## src/rtl/bcd_mod_counter_if.sv

```systemverilog
// Bundle of control, load/compare and status signals for one bcd_mod_counter stage.
//   master : drives cen/dir/inc/dec/clr/load, load digits and compare digits;
//            observes tens/ones, co/bo, match and load_err.
//   slave  : the counter itself (mirror of master).
interface bcd_mod_counter_if;
  logic       cen;
  logic       dir;
  logic       inc;
  logic       dec;
  logic       clr;
  logic       load;
  logic [3:0] load_tens;
  logic [3:0] load_ones;
  logic [3:0] cmp_tens;
  logic [3:0] cmp_ones;
  logic [3:0] tens;
  logic [3:0] ones;
  logic       co;
  logic       bo;
  logic       match;
  logic       load_err;

  modport master (
    output cen, dir, inc, dec, clr, load, load_tens, load_ones, cmp_tens, cmp_ones,
    input  tens, ones, co, bo, match, load_err
  );

  modport slave (
    input  cen, dir, inc, dec, clr, load, load_tens, load_ones, cmp_tens, cmp_ones,
    output tens, ones, co, bo, match, load_err
  );
endinterface

```

## src/rtl/bcd_mod_counter.sv

```systemverilog
// Two-digit BCD modulo-MOD counter with cascade carry/borrow, manual stepping,
// synchronous clear, validated parallel load and a BCD compare output.
//   clk    : rising-edge clock
//   n_rst  : synchronous active-low reset (count <- INIT, load_err <- 0)
//   bus    : slave side of bcd_mod_counter_if
//            cen/dir   cascade enable and direction (0 up, 1 down)
//            inc/dec   manual single steps (ignored while cen=1)
//            clr       clear to INIT; load + load_tens/load_ones parallel load
//            tens/ones registered digits; co/bo combinational cascade outputs
//            match     count equals cmp_tens/cmp_ones; load_err one-cycle reject flag
module bcd_mod_counter #(
  parameter int unsigned MOD  = 60,
  parameter int unsigned INIT = 0
) (
  input logic             clk,
  input logic             n_rst,
  bcd_mod_counter_if.slave bus
);

  localparam logic [3:0] MAX_T  = 4'((MOD - 1) / 10);
  localparam logic [3:0] MAX_O  = 4'((MOD - 1) % 10);
  localparam logic [3:0] INIT_T = 4'(INIT / 10);
  localparam logic [3:0] INIT_O = 4'(INIT % 10);

  typedef enum logic [1:0] {
    STEP_HOLD,
    STEP_UP,
    STEP_DOWN
  } step_t;

  logic [3:0] tens_q, ones_q, tens_nx, ones_nx;
  logic       load_err_q, load_err_nx;
  logic       at_max, at_zero, load_valid;
  step_t      step;

  assign at_max  = (tens_q == MAX_T) && (ones_q == MAX_O);
  assign at_zero = (tens_q == 4'd0) && (ones_q == 4'd0);

  // Digit-wise compare against MOD-1 avoids a binary conversion of the load value.
  assign load_valid = (bus.load_tens <= 4'd9) && (bus.load_ones <= 4'd9) &&
                      ((bus.load_tens < MAX_T) ||
                       ((bus.load_tens == MAX_T) && (bus.load_ones <= MAX_O)));

  always_comb begin
    step = STEP_HOLD;
    if (bus.cen)
      step = bus.dir ? STEP_DOWN : STEP_UP;
    else if (bus.inc && !bus.dec)
      step = STEP_UP;
    else if (bus.dec && !bus.inc)
      step = STEP_DOWN;
  end

  always_comb begin
    tens_nx     = tens_q;
    ones_nx     = ones_q;
    load_err_nx = 1'b0;
    if (bus.clr) begin
      tens_nx = INIT_T;
      ones_nx = INIT_O;
    end else if (bus.load) begin
      // A rejected load also suppresses any step in the same cycle.
      if (load_valid) begin
        tens_nx = bus.load_tens;
        ones_nx = bus.load_ones;
      end else begin
        load_err_nx = 1'b1;
      end
    end else begin
      unique case (step)
        STEP_UP: begin
          if (at_max) begin
            tens_nx = '0;
            ones_nx = '0;
          end else if (ones_q == 4'd9) begin
            tens_nx = tens_q + 4'd1;
            ones_nx = '0;
          end else begin
            ones_nx = ones_q + 4'd1;
          end
        end
        STEP_DOWN: begin
          if (at_zero) begin
            tens_nx = MAX_T;
            ones_nx = MAX_O;
          end else if (ones_q == 4'd0) begin
            tens_nx = tens_q - 4'd1;
            ones_nx = 4'd9;
          end else begin
            ones_nx = ones_q - 4'd1;
          end
        end
        default: ;
      endcase
    end
  end

  always_ff @(posedge clk) begin
    if (!n_rst) begin
      tens_q     <= INIT_T;
      ones_q     <= INIT_O;
      load_err_q <= 1'b0;
    end else begin
      tens_q     <= tens_nx;
      ones_q     <= ones_nx;
      load_err_q <= load_err_nx;
    end
  end

  assign bus.tens     = tens_q;
  assign bus.ones     = ones_q;
  assign bus.load_err = load_err_q;
  // Cascade outputs are gated by clr/load so a stage being rewritten never ripples.
  assign bus.co       = bus.cen && !bus.dir && at_max && !bus.clr && !bus.load;
  assign bus.bo       = bus.cen && bus.dir && at_zero && !bus.clr && !bus.load;
  // Digits are always below MOD, so a compare value of MOD or more cannot match.
  assign bus.match    = (tens_q == bus.cmp_tens) && (ones_q == bus.cmp_ones);

endmodule

```

## src/flat_wrapper.sv

```systemverilog
// flat-port wrapper written by rule: the top's interface ports become plain ports
module bcd_mod_counter_flat 
#(
  parameter int unsigned MOD  = 60,
  parameter int unsigned INIT = 0
)
  (clk, n_rst, bus_cen, bus_dir, bus_inc, bus_dec, bus_clr, bus_load, bus_load_tens, bus_load_ones, bus_cmp_tens, bus_cmp_ones, bus_tens, bus_ones, bus_co, bus_bo, bus_match, bus_load_err);
  bcd_mod_counter_if bus_i ();
  input logic clk;
  input logic n_rst;
  input wire logic [$bits(bus_i.cen)-1:0] bus_cen;
  input wire logic [$bits(bus_i.dir)-1:0] bus_dir;
  input wire logic [$bits(bus_i.inc)-1:0] bus_inc;
  input wire logic [$bits(bus_i.dec)-1:0] bus_dec;
  input wire logic [$bits(bus_i.clr)-1:0] bus_clr;
  input wire logic [$bits(bus_i.load)-1:0] bus_load;
  input wire logic [$bits(bus_i.load_tens)-1:0] bus_load_tens;
  input wire logic [$bits(bus_i.load_ones)-1:0] bus_load_ones;
  input wire logic [$bits(bus_i.cmp_tens)-1:0] bus_cmp_tens;
  input wire logic [$bits(bus_i.cmp_ones)-1:0] bus_cmp_ones;
  output wire logic [$bits(bus_i.tens)-1:0] bus_tens;
  output wire logic [$bits(bus_i.ones)-1:0] bus_ones;
  output wire logic [$bits(bus_i.co)-1:0] bus_co;
  output wire logic [$bits(bus_i.bo)-1:0] bus_bo;
  output wire logic [$bits(bus_i.match)-1:0] bus_match;
  output wire logic [$bits(bus_i.load_err)-1:0] bus_load_err;
  assign bus_i.cen = bus_cen;
  assign bus_i.dir = bus_dir;
  assign bus_i.inc = bus_inc;
  assign bus_i.dec = bus_dec;
  assign bus_i.clr = bus_clr;
  assign bus_i.load = bus_load;
  assign bus_i.load_tens = bus_load_tens;
  assign bus_i.load_ones = bus_load_ones;
  assign bus_i.cmp_tens = bus_cmp_tens;
  assign bus_i.cmp_ones = bus_cmp_ones;
  assign bus_tens = bus_i.tens;
  assign bus_ones = bus_i.ones;
  assign bus_co = bus_i.co;
  assign bus_bo = bus_i.bo;
  assign bus_match = bus_i.match;
  assign bus_load_err = bus_i.load_err;
  bcd_mod_counter #(.MOD(MOD), .INIT(INIT)) u_core (.clk(clk), .n_rst(n_rst), .bus(bus_i));
endmodule
```

## config.mk

```make
export PLATFORM = ihp-sg13g2
export DESIGN_NAME = bcd_mod_counter_flat
export DESIGN_NICKNAME = d
export VERILOG_FILES = /design/src/rtl/bcd_mod_counter_if.sv /design/src/rtl/bcd_mod_counter.sv /design/src/flat_wrapper.sv
export SDC_FILE = /design/constraint.sdc
export NUM_CORES = 1
export LEC_CHECK = 0
export BUFFER_PORTS_ARGS = -buffer_cell sg13g2_buf_4
export CAP_MARGIN = 15
export CORE_AREA = 20 20 83 86
export DETAILED_ROUTE_END_ITERATION = 8
export DIE_AREA = 0 0 103 106
export PLACE_DENSITY = 0.74
export SLEW_MARGIN = 15
export SYNTH_ARGS = -nofsm -noshare
export SYNTH_HDL_FRONTEND = slang
export SYNTH_SLANG_ARGS = --single-unit
```

## constraint.sdc

```tcl
create_clock -name clk -period 1.4 [get_ports clk]
set_input_delay 0 -clock clk [delete_from_list [all_inputs] [get_ports clk]]
set_output_delay 0 -clock clk [all_outputs]
set_load 0.01 [all_outputs]
```

==> flow_metrics.env, run 1 <==
export IMPL_n_tap_cell=0
export IMPL_arrival_ns=1.25
export IMPL_synth_area_mux_share_pct=3.86
export IMPL_seq_area_um2=441
export IMPL_grt_pass1_vias=1187
export IMPL_drtAntennaViolNets=0
export IMPL_outcome="finished, final reports clean"
export IMPL_drv_cap=0
export IMPL_hold_path_end="u_core.bus.load_err$_SDFF_PP0_"
export IMPL_initial_core_util_pct=49.8
export IMPL_avgSynthCellArea_um2=13.0
export IMPL_synth_xor_area_share_pct=7.72
export IMPL_relSlewSlack_pct=84.8
export IMPL_whs_ns=0.0157
export IMPL_maxUsedRoutingLayer="Metal4"
export IMPL_insertion_delay_ns=0.17
export IMPL_end_kind="flop"
export IMPL_critPathBufInv=0
export IMPL_hold_viol=0
export IMPL_required_ns=1.46
export IMPL_cts_buffers_inserted=3
export IMPL_seq_area_frac_synth_pct=23.5
export IMPL_setup_viol=0
export IMPL_dr_first_iter_drc_count=110
export IMPL_path_cells="nand2b_2 > or2_1 > o21ai_1 > a21oi_2 > nor2_1 > mux2_1"
export IMPL_drv_fanout=0
export IMPL_cts_root_buf="buf_2"
export IMPL_rr_startpoint="u_core.bus.ones[3]$_SDFFE_PP0P_"
export IMPL_cts_tree="done"
export IMPL_crit_cells=6
export IMPL_powerDensity_nw_per_um2=277
export IMPL_path_delay_family="simple AND/OR/NAND/NOR gates"
export IMPL_cts_resized_gates=0
export IMPL_wl_metal2_um=2310
export IMPL_crit_path_max_incr_delay_ns=0.29
export IMPL_r2r_end="u_core.bus.tens[1]$_SDFFE_PP0P_"
export IMPL_synthesis_area_um2=1880
export IMPL_die_w_um=103
export IMPL_fin_area_um2=2440
export IMPL_placedCellCount=192
export IMPL_rsz0062_at_grt="no"
export IMPL_synth_warning_count=1
export IMPL_overflow=0
export IMPL_grt_max_degree=9
export IMPL_cp_start_kind="flop"
export IMPL_dr_pass1_iters=4
export IMPL_vdd_drop_max_mv=9.29
export IMPL_finalMaxSlewViolations=0
export IMPL_place_area_um2=2410
export IMPL_cts_buffer_depth=2
export IMPL_grt_first_pass_wirelength_um=7470
export IMPL_design_portCount=36
export IMPL_hold_class="in -> reg"
export IMPL_synth_compound_area_share_pct=25.6
export IMPL_grt_usage_pct=6.30
export IMPL_route_detailed_drc=0
export IMPL_r2r_cells=6
export IMPL_p_leak_nw=97.9
export IMPL_fin_crit_sh_pct=85.4
export IMPL_wl_metal4_um=305
export IMPL_fin_skew_ns=0.00490
export IMPL_fmax_mhz=837
export IMPL_clk_pin_slew_ns=0.06
export IMPL_setup_tns_ns=0
export IMPL_cp_slowest_cell="dfrbpq_1"
export IMPL_synth_seq_cells=9
export IMPL_drive_above_1_share_pct=21.9
export IMPL_place_congestion=0.543
export IMPL_place_hpwl_um=3970
export IMPL_multiInputGateArea_um2=1260
export IMPL_core_area_um2=3770
export IMPL_core_rowCount=16
export IMPL_fin_util_pct=64.8
export IMPL_vias=1209
export IMPL_nFillCells=207
export IMPL_dr_wl_metal3_um=2110
export IMPL_holdBufCountCts=0
export IMPL_hold_start="bus_load"
export IMPL_fp_dieArea_um2=10900
export IMPL_cts_sinks=9
export IMPL_syn_inst=145
export IMPL_worstMarginPinSlew_ns=0.382
export IMPL_fin_nets=221
export IMPL_wl_um=4730
export IMPL_critical_path_class="reg -> reg"
export IMPL_via_per_inst=6.17
export IMPL_htreeDepth=1
export IMPL_fin_cells=196
export IMPL_finalCriticalPeriod_ns=1.19
export IMPL_critPathMaxFanout=8
export IMPL_antenna_found_initial=0
export IMPL_whs_path_depth=3
export IMPL_cts_setup_buffers=0
export IMPL_syn2layout_area_growth_pct=30.0
export IMPL_fp_dieH_um=106
export IMPL_io_buffers=35
export IMPL_n_antenna_cell=0
export IMPL_r2r_slack_ns=0.21
export IMPL_synth_simple_area_share_pct=30.0
export IMPL_synth_comb_area_leader="simple AND/OR/NAND/NOR gates"
export IMPL_yosysUniqueCellTypes=32
export IMPL_wire_per_inst_um=24.1
## layout by cell type (no fill, tap or decap), drive strengths merged
cell type | Yosys | final
nand2 | 6 | 6
or2 | 6 | 6
tiehi | 1 | 9
or3 | 1 | 1
or4 | 1 | 1
buf | 10 | 52
nand3 | 4 | 4
inv | 6 | 7
nor4 | 4 | 4
nor3 | 5 | 5
dfrbpq | 9 | 9
nor2b | 6 | 6
nor2 | 8 | 8
o21ai | 21 | 21
a22oi | 2 | 2
a221oi | 3 | 3
xor2 | 1 | 1
mux2 | 4 | 4
a21o | 8 | 8
nand4 | 4 | 4
nand2b | 8 | 8
and2 | 3 | 3
a21oi | 13 | 13
xnor2 | 9 | 9
and4 | 2 | 2
## state kept, by name, indices dropped and copies added, names as in the netlist
| name | count |
|---|---|
| u_core.bus.load_err | 1 |
| u_core.bus.ones | 4 |
| u_core.bus.tens | 4 |
## kinds of logic (layout without fill, tap and decap cells)
logic type / count (synthesis) / count (layout)
mux: 4 / 4
other cells: 1 / 9
buf+inv: 16 / 59
compound gates: 47 / 47
simple gates: 58 / 58
xor+xnor: 10 / 10
flops: 9 / 9
## layout make-up
class,count,area share (%)
timing repair buffer,49,24.9
tie,9,2.67
clock inverter,1,0.223
clock buffer,3,1.11
inverter,6,1.34
multi-input combinational,119,51.7
sequential,9,18.0
## per-layer routing
layer | global-route usage (%) | vias up
Metal2 | 17.0 | 537
Metal3 | 9.22 | 54
Metal5 | 0 | -
Metal4 | 0.184 | 0
Metal1 | - | 618
## cell usage after synthesis, drive strengths merged
| master | count | share of area [%] |
|---|---|---|
| xnor2 | 9 | 7.0 |
| buf | 10 | 7.2 |
| dfrbpq | 9 | 23 |
| and2 | 3 | 1.4 |
| or2 | 6 | 3.0 |
| nor2 | 8 | 3.1 |
| o21ai | 21 | 10 |
| or3 | 1 | 0.68 |
| inv | 6 | 1.7 |
| tiehi | 1 | 0.39 |
| xor2 | 1 | 0.77 |
| nor4 | 4 | 3.5 |
| a21oi | 13 | 6.6 |
| and4 | 2 | 1.5 |
| nand2b | 8 | 4.2 |
| mux2 | 4 | 3.9 |
| nand3 | 4 | 1.9 |
| nor2b | 6 | 2.9 |
| nand4 | 4 | 2.3 |
| or4 | 1 | 0.77 |
| nor3 | 5 | 2.4 |
| nand2 | 6 | 2.3 |
| a21o | 8 | 5.4 |
| a22oi | 2 | 1.2 |
| a221oi | 3 | 2.3 |
## metrics by stage
stage          setup WS [ns]  total power, mW
2_1_floorplan          0.321            0.498
3_3_place_gp           0.287            0.567
3_5_place_dp           0.217            0.574
4_1_cts                0.197            0.679
5_1_grt               0.0988            0.716
6_report               0.205            0.677
## worst min-delay path, cell delays in order
cell and delay (ns):
buf_4 0.07, nand2_1 0.04, a21oi_1 0.04
## how the worst max path moves through the flow
stage | from | end | slack (ns)
after CTS | u_core.bus.ones[3]$_SDFFE_PP0P_ | u_core.bus.tens[1]$_SDFFE_PP0P_ | 0.20
final | u_core.bus.ones[3]$_SDFFE_PP0P_ | u_core.bus.tens[1]$_SDFFE_PP0P_ | 0.21
after floorplan | u_core.bus.ones[2]$_SDFFE_PP0P_ | u_core.bus.tens[1]$_SDFFE_PP0P_ | 0.32
after global routing | u_core.bus.ones[3]$_SDFFE_PP0P_ | u_core.bus.tens[1]$_SDFFE_PP0P_ | 0.1
after global placement | u_core.bus.tens[1]$_SDFFE_PP0P_ | u_core.bus.tens[2]$_SDFFE_PP0P_ | 0.29
after detailed placement | u_core.bus.ones[3]$_SDFFE_PP0P_ | u_core.bus.tens[1]$_SDFFE_PP0P_ | 0.22
## report_power, final
group	internal (mW)	switching (mW)
Sequential	0.358	0.00997
Combinational	0.102	0.0997
Clock	0.0449	0.0629
Total	0.505	0.173
Power figures use the tool's default switching activity.
==> run 2: changes to the inputs <==
--- a/config.mk
+++ b/config.mk
@@ -7,11 +7,11 @@
 export LEC_CHECK = 0
 export BUFFER_PORTS_ARGS = -buffer_cell sg13g2_buf_4
 export CAP_MARGIN = 15
-export CORE_AREA = 20 20 83 86
+export CORE_MARGIN = 20
+export CORE_UTILIZATION = 30
 export DETAILED_ROUTE_END_ITERATION = 8
-export DIE_AREA = 0 0 103 106
-export PLACE_DENSITY = 0.74
 export SLEW_MARGIN = 15
 export SYNTH_ARGS = -nofsm -noshare
 export SYNTH_HDL_FRONTEND = slang
 export SYNTH_SLANG_ARGS = --single-unit
+export TNS_END_PERCENT = 50
==> run 2 against run 1 <==
  * Power rose by 5.4%
  * Via count down 7.9%
  * Flip-flop and latch count unchanged
  * Critical path depth is the same
  * Global-route usage shrank 1.8 points
  * Utilization is 24 points lower
  * Clock-buffer cell count is the same
  * Combinational power shrank 2%
  * Largest power group unchanged
==> flow_metrics.env, run 2 (same netlist as run 1, synthesis figures left out) <==
export IMPL_io_buffers=35
export IMPL_n_tap_cell=0
export IMPL_wire_per_inst_um=23.5
export IMPL_core_area_um2=5950
export IMPL_dr_first_iter_drc_count=63
export IMPL_htreeDepth=1
export IMPL_holdBufCountCts=0
export IMPL_drv_fanout=0
export IMPL_final_common_cell="buf_4"
export IMPL_cp_slowest_cell="dfrbpq_1"
export IMPL_critical_path_class="reg -> reg"
export IMPL_nFillCells=398
export IMPL_initial_core_util_pct=31.6
export IMPL_worstMarginPinSlew_ns=0.357
export IMPL_design_portCount=36
export IMPL_drive_above_1_share_pct=22.7
export IMPL_drv_cap=0
export IMPL_fin_crit_sh_pct=89.2
export IMPL_finalCriticalPeriod_ns=1.25
export IMPL_fin_skew_ns=0.00399
export IMPL_rsz0062_at_grt="no"
export IMPL_relSlewSlack_pct=85.8
export IMPL_final_cell_mix="38 x buf_4, 21 x o21ai_1, 12 x a21oi_1"
export IMPL_route_detailed_drc=0
export IMPL_whs_ns=0.00576
export IMPL_cts_resized_gates=0
export IMPL_place_hpwl_um=3780
export IMPL_arrival_ns=1.31
export IMPL_via_per_inst=5.74
export IMPL_grt_usage_pct=4.46
export IMPL_cts_buffers_inserted=3
export IMPL_wl_um=4560
export IMPL_p_total_uw=714
export IMPL_fp_dieArea_um2=14200
export IMPL_critPathMaxFanout=8
export IMPL_core_rowCount=20
export IMPL_syn2layout_area_growth_pct=30.2
export IMPL_grt_first_pass_wirelength_um=7140
export IMPL_setup_viol=0
export IMPL_p_leak_nw=229
export IMPL_grt_max_degree=9
export IMPL_place_congestion=0.512
export IMPL_antenna_found_initial=0
export IMPL_outcome="finished, final reports clean"
export IMPL_cts_buffer_depth=2
export IMPL_vias=1113
export IMPL_vdd_drop_max_mv=5.09
export IMPL_r2r_slack_ns=0.15
export IMPL_multiInputGateArea_um2=1260
export IMPL_path_cells="or2_1 > nor4_2 > nor2_1 > o21ai_1 > a21oi_1 > mux2_1"
export IMPL_powerDensity_nw_per_um2=292
export IMPL_cts_setup_buffers=0
export IMPL_cts_sinks=9
export IMPL_cp_start_kind="flop"
export IMPL_insertion_delay_ns=0.17
export IMPL_hold_viol=0
export IMPL_setup_tns_ns=0
export IMPL_die_w_um=119
export IMPL_seq_area_um2=441
export IMPL_dr_pass1_iters=4
export IMPL_fmax_mhz=801
export IMPL_drtAntennaViolNets=0
export IMPL_grt_pass1_vias=1176
export IMPL_required_ns=1.46
export IMPL_n_antenna_cell=0
export IMPL_cts_tree="done"
export IMPL_cts_root_buf="buf_4"
export IMPL_overflow=0
export IMPL_fin_nets=219
export IMPL_clk_pin_slew_ns=0.04
export IMPL_finalMaxSlewViolations=0
export IMPL_hold_class="in -> reg"
export IMPL_fp_dieH_um=119
export IMPL_end_kind="flop"
export IMPL_crit_path_max_incr_delay_ns=0.26
## run 2: cell types whose count changed in the layout (fill, tap and decap cells not counted)
cell	before	now
buf_1	14	11
buf_2	3	1
buf_4	35	38
## run 2: path summary, 6_finish.rpt
path,start,end,cells after the start
min reg2reg,u_core.bus.ones[3]$_SDFFE_PP0P_,u_core.bus.ones[3]$_SDFFE_PP0P_,2
min,bus_load,u_core.bus.load_err$_SDFF_PP0_,3
max reg2reg,u_core.bus.tens[1]$_SDFFE_PP0P_,u_core.bus.tens[1]$_SDFFE_PP0P_,6
max,u_core.bus.tens[1]$_SDFFE_PP0P_,u_core.bus.tens[1]$_SDFFE_PP0P_,6
## run 2: final cells by class
type | instances | area share [%]
multi-input combinational | 119 | 51.6
timing repair buffer | 47 | 24.4
sequential | 9 | 18.0
tie | 9 | 2.67
clock buffer | 3 | 1.78
inverter | 6 | 1.33
clock inverter | 1 | 0.222
## run 2: power breakdown
| part | total, mW | switching, mW | internal (mW) |
|---|---|---|---|
| Combinational | 0.196 | 0.0953 | 0.100 |
| Sequential | 0.371 | 0.0108 | 0.360 |
| Clock | 0.147 | 0.0660 | 0.0809 |
## run 2: metrics by stage
stage / area [µm²] / utilization [%] / instances / setup slack, ns
final: 2450 / 41.1 / 194 / 0.151
after global routing: 2450 / 41.1 / 194 / 0.0514
after CTS: 2450 / 41.1 / 194 / 0.162
after global placement: 2400 / 40.3 / 190 / 0.202
after detailed placement: 2400 / 40.3 / 190 / 0.175
after floorplan: 1940 / - / 153 / 0.321
## run 2: critical path, delay by kind of cell (launching register included)
family / cells / cell delay (ns)
AOI/OAI and AO/OA: 2 / 0.25
muxes: 1 / 0.12
DFF: 1 / 0.26
and+or+nand+nor: 3 / 0.51
## run 2: layer usage
metal / GRT usage [%] / routed length [µm] / part of all wire [%] / vias up
Metal5: 0 / 0 / 0 / -
Metal3: 7.95 / 2290 / 50 / 4
Metal2: 10.1 / 2260 / 50 / 502
Metal4: 0 / 13 / 0.28 / 0
Metal1: - / - / - / 607
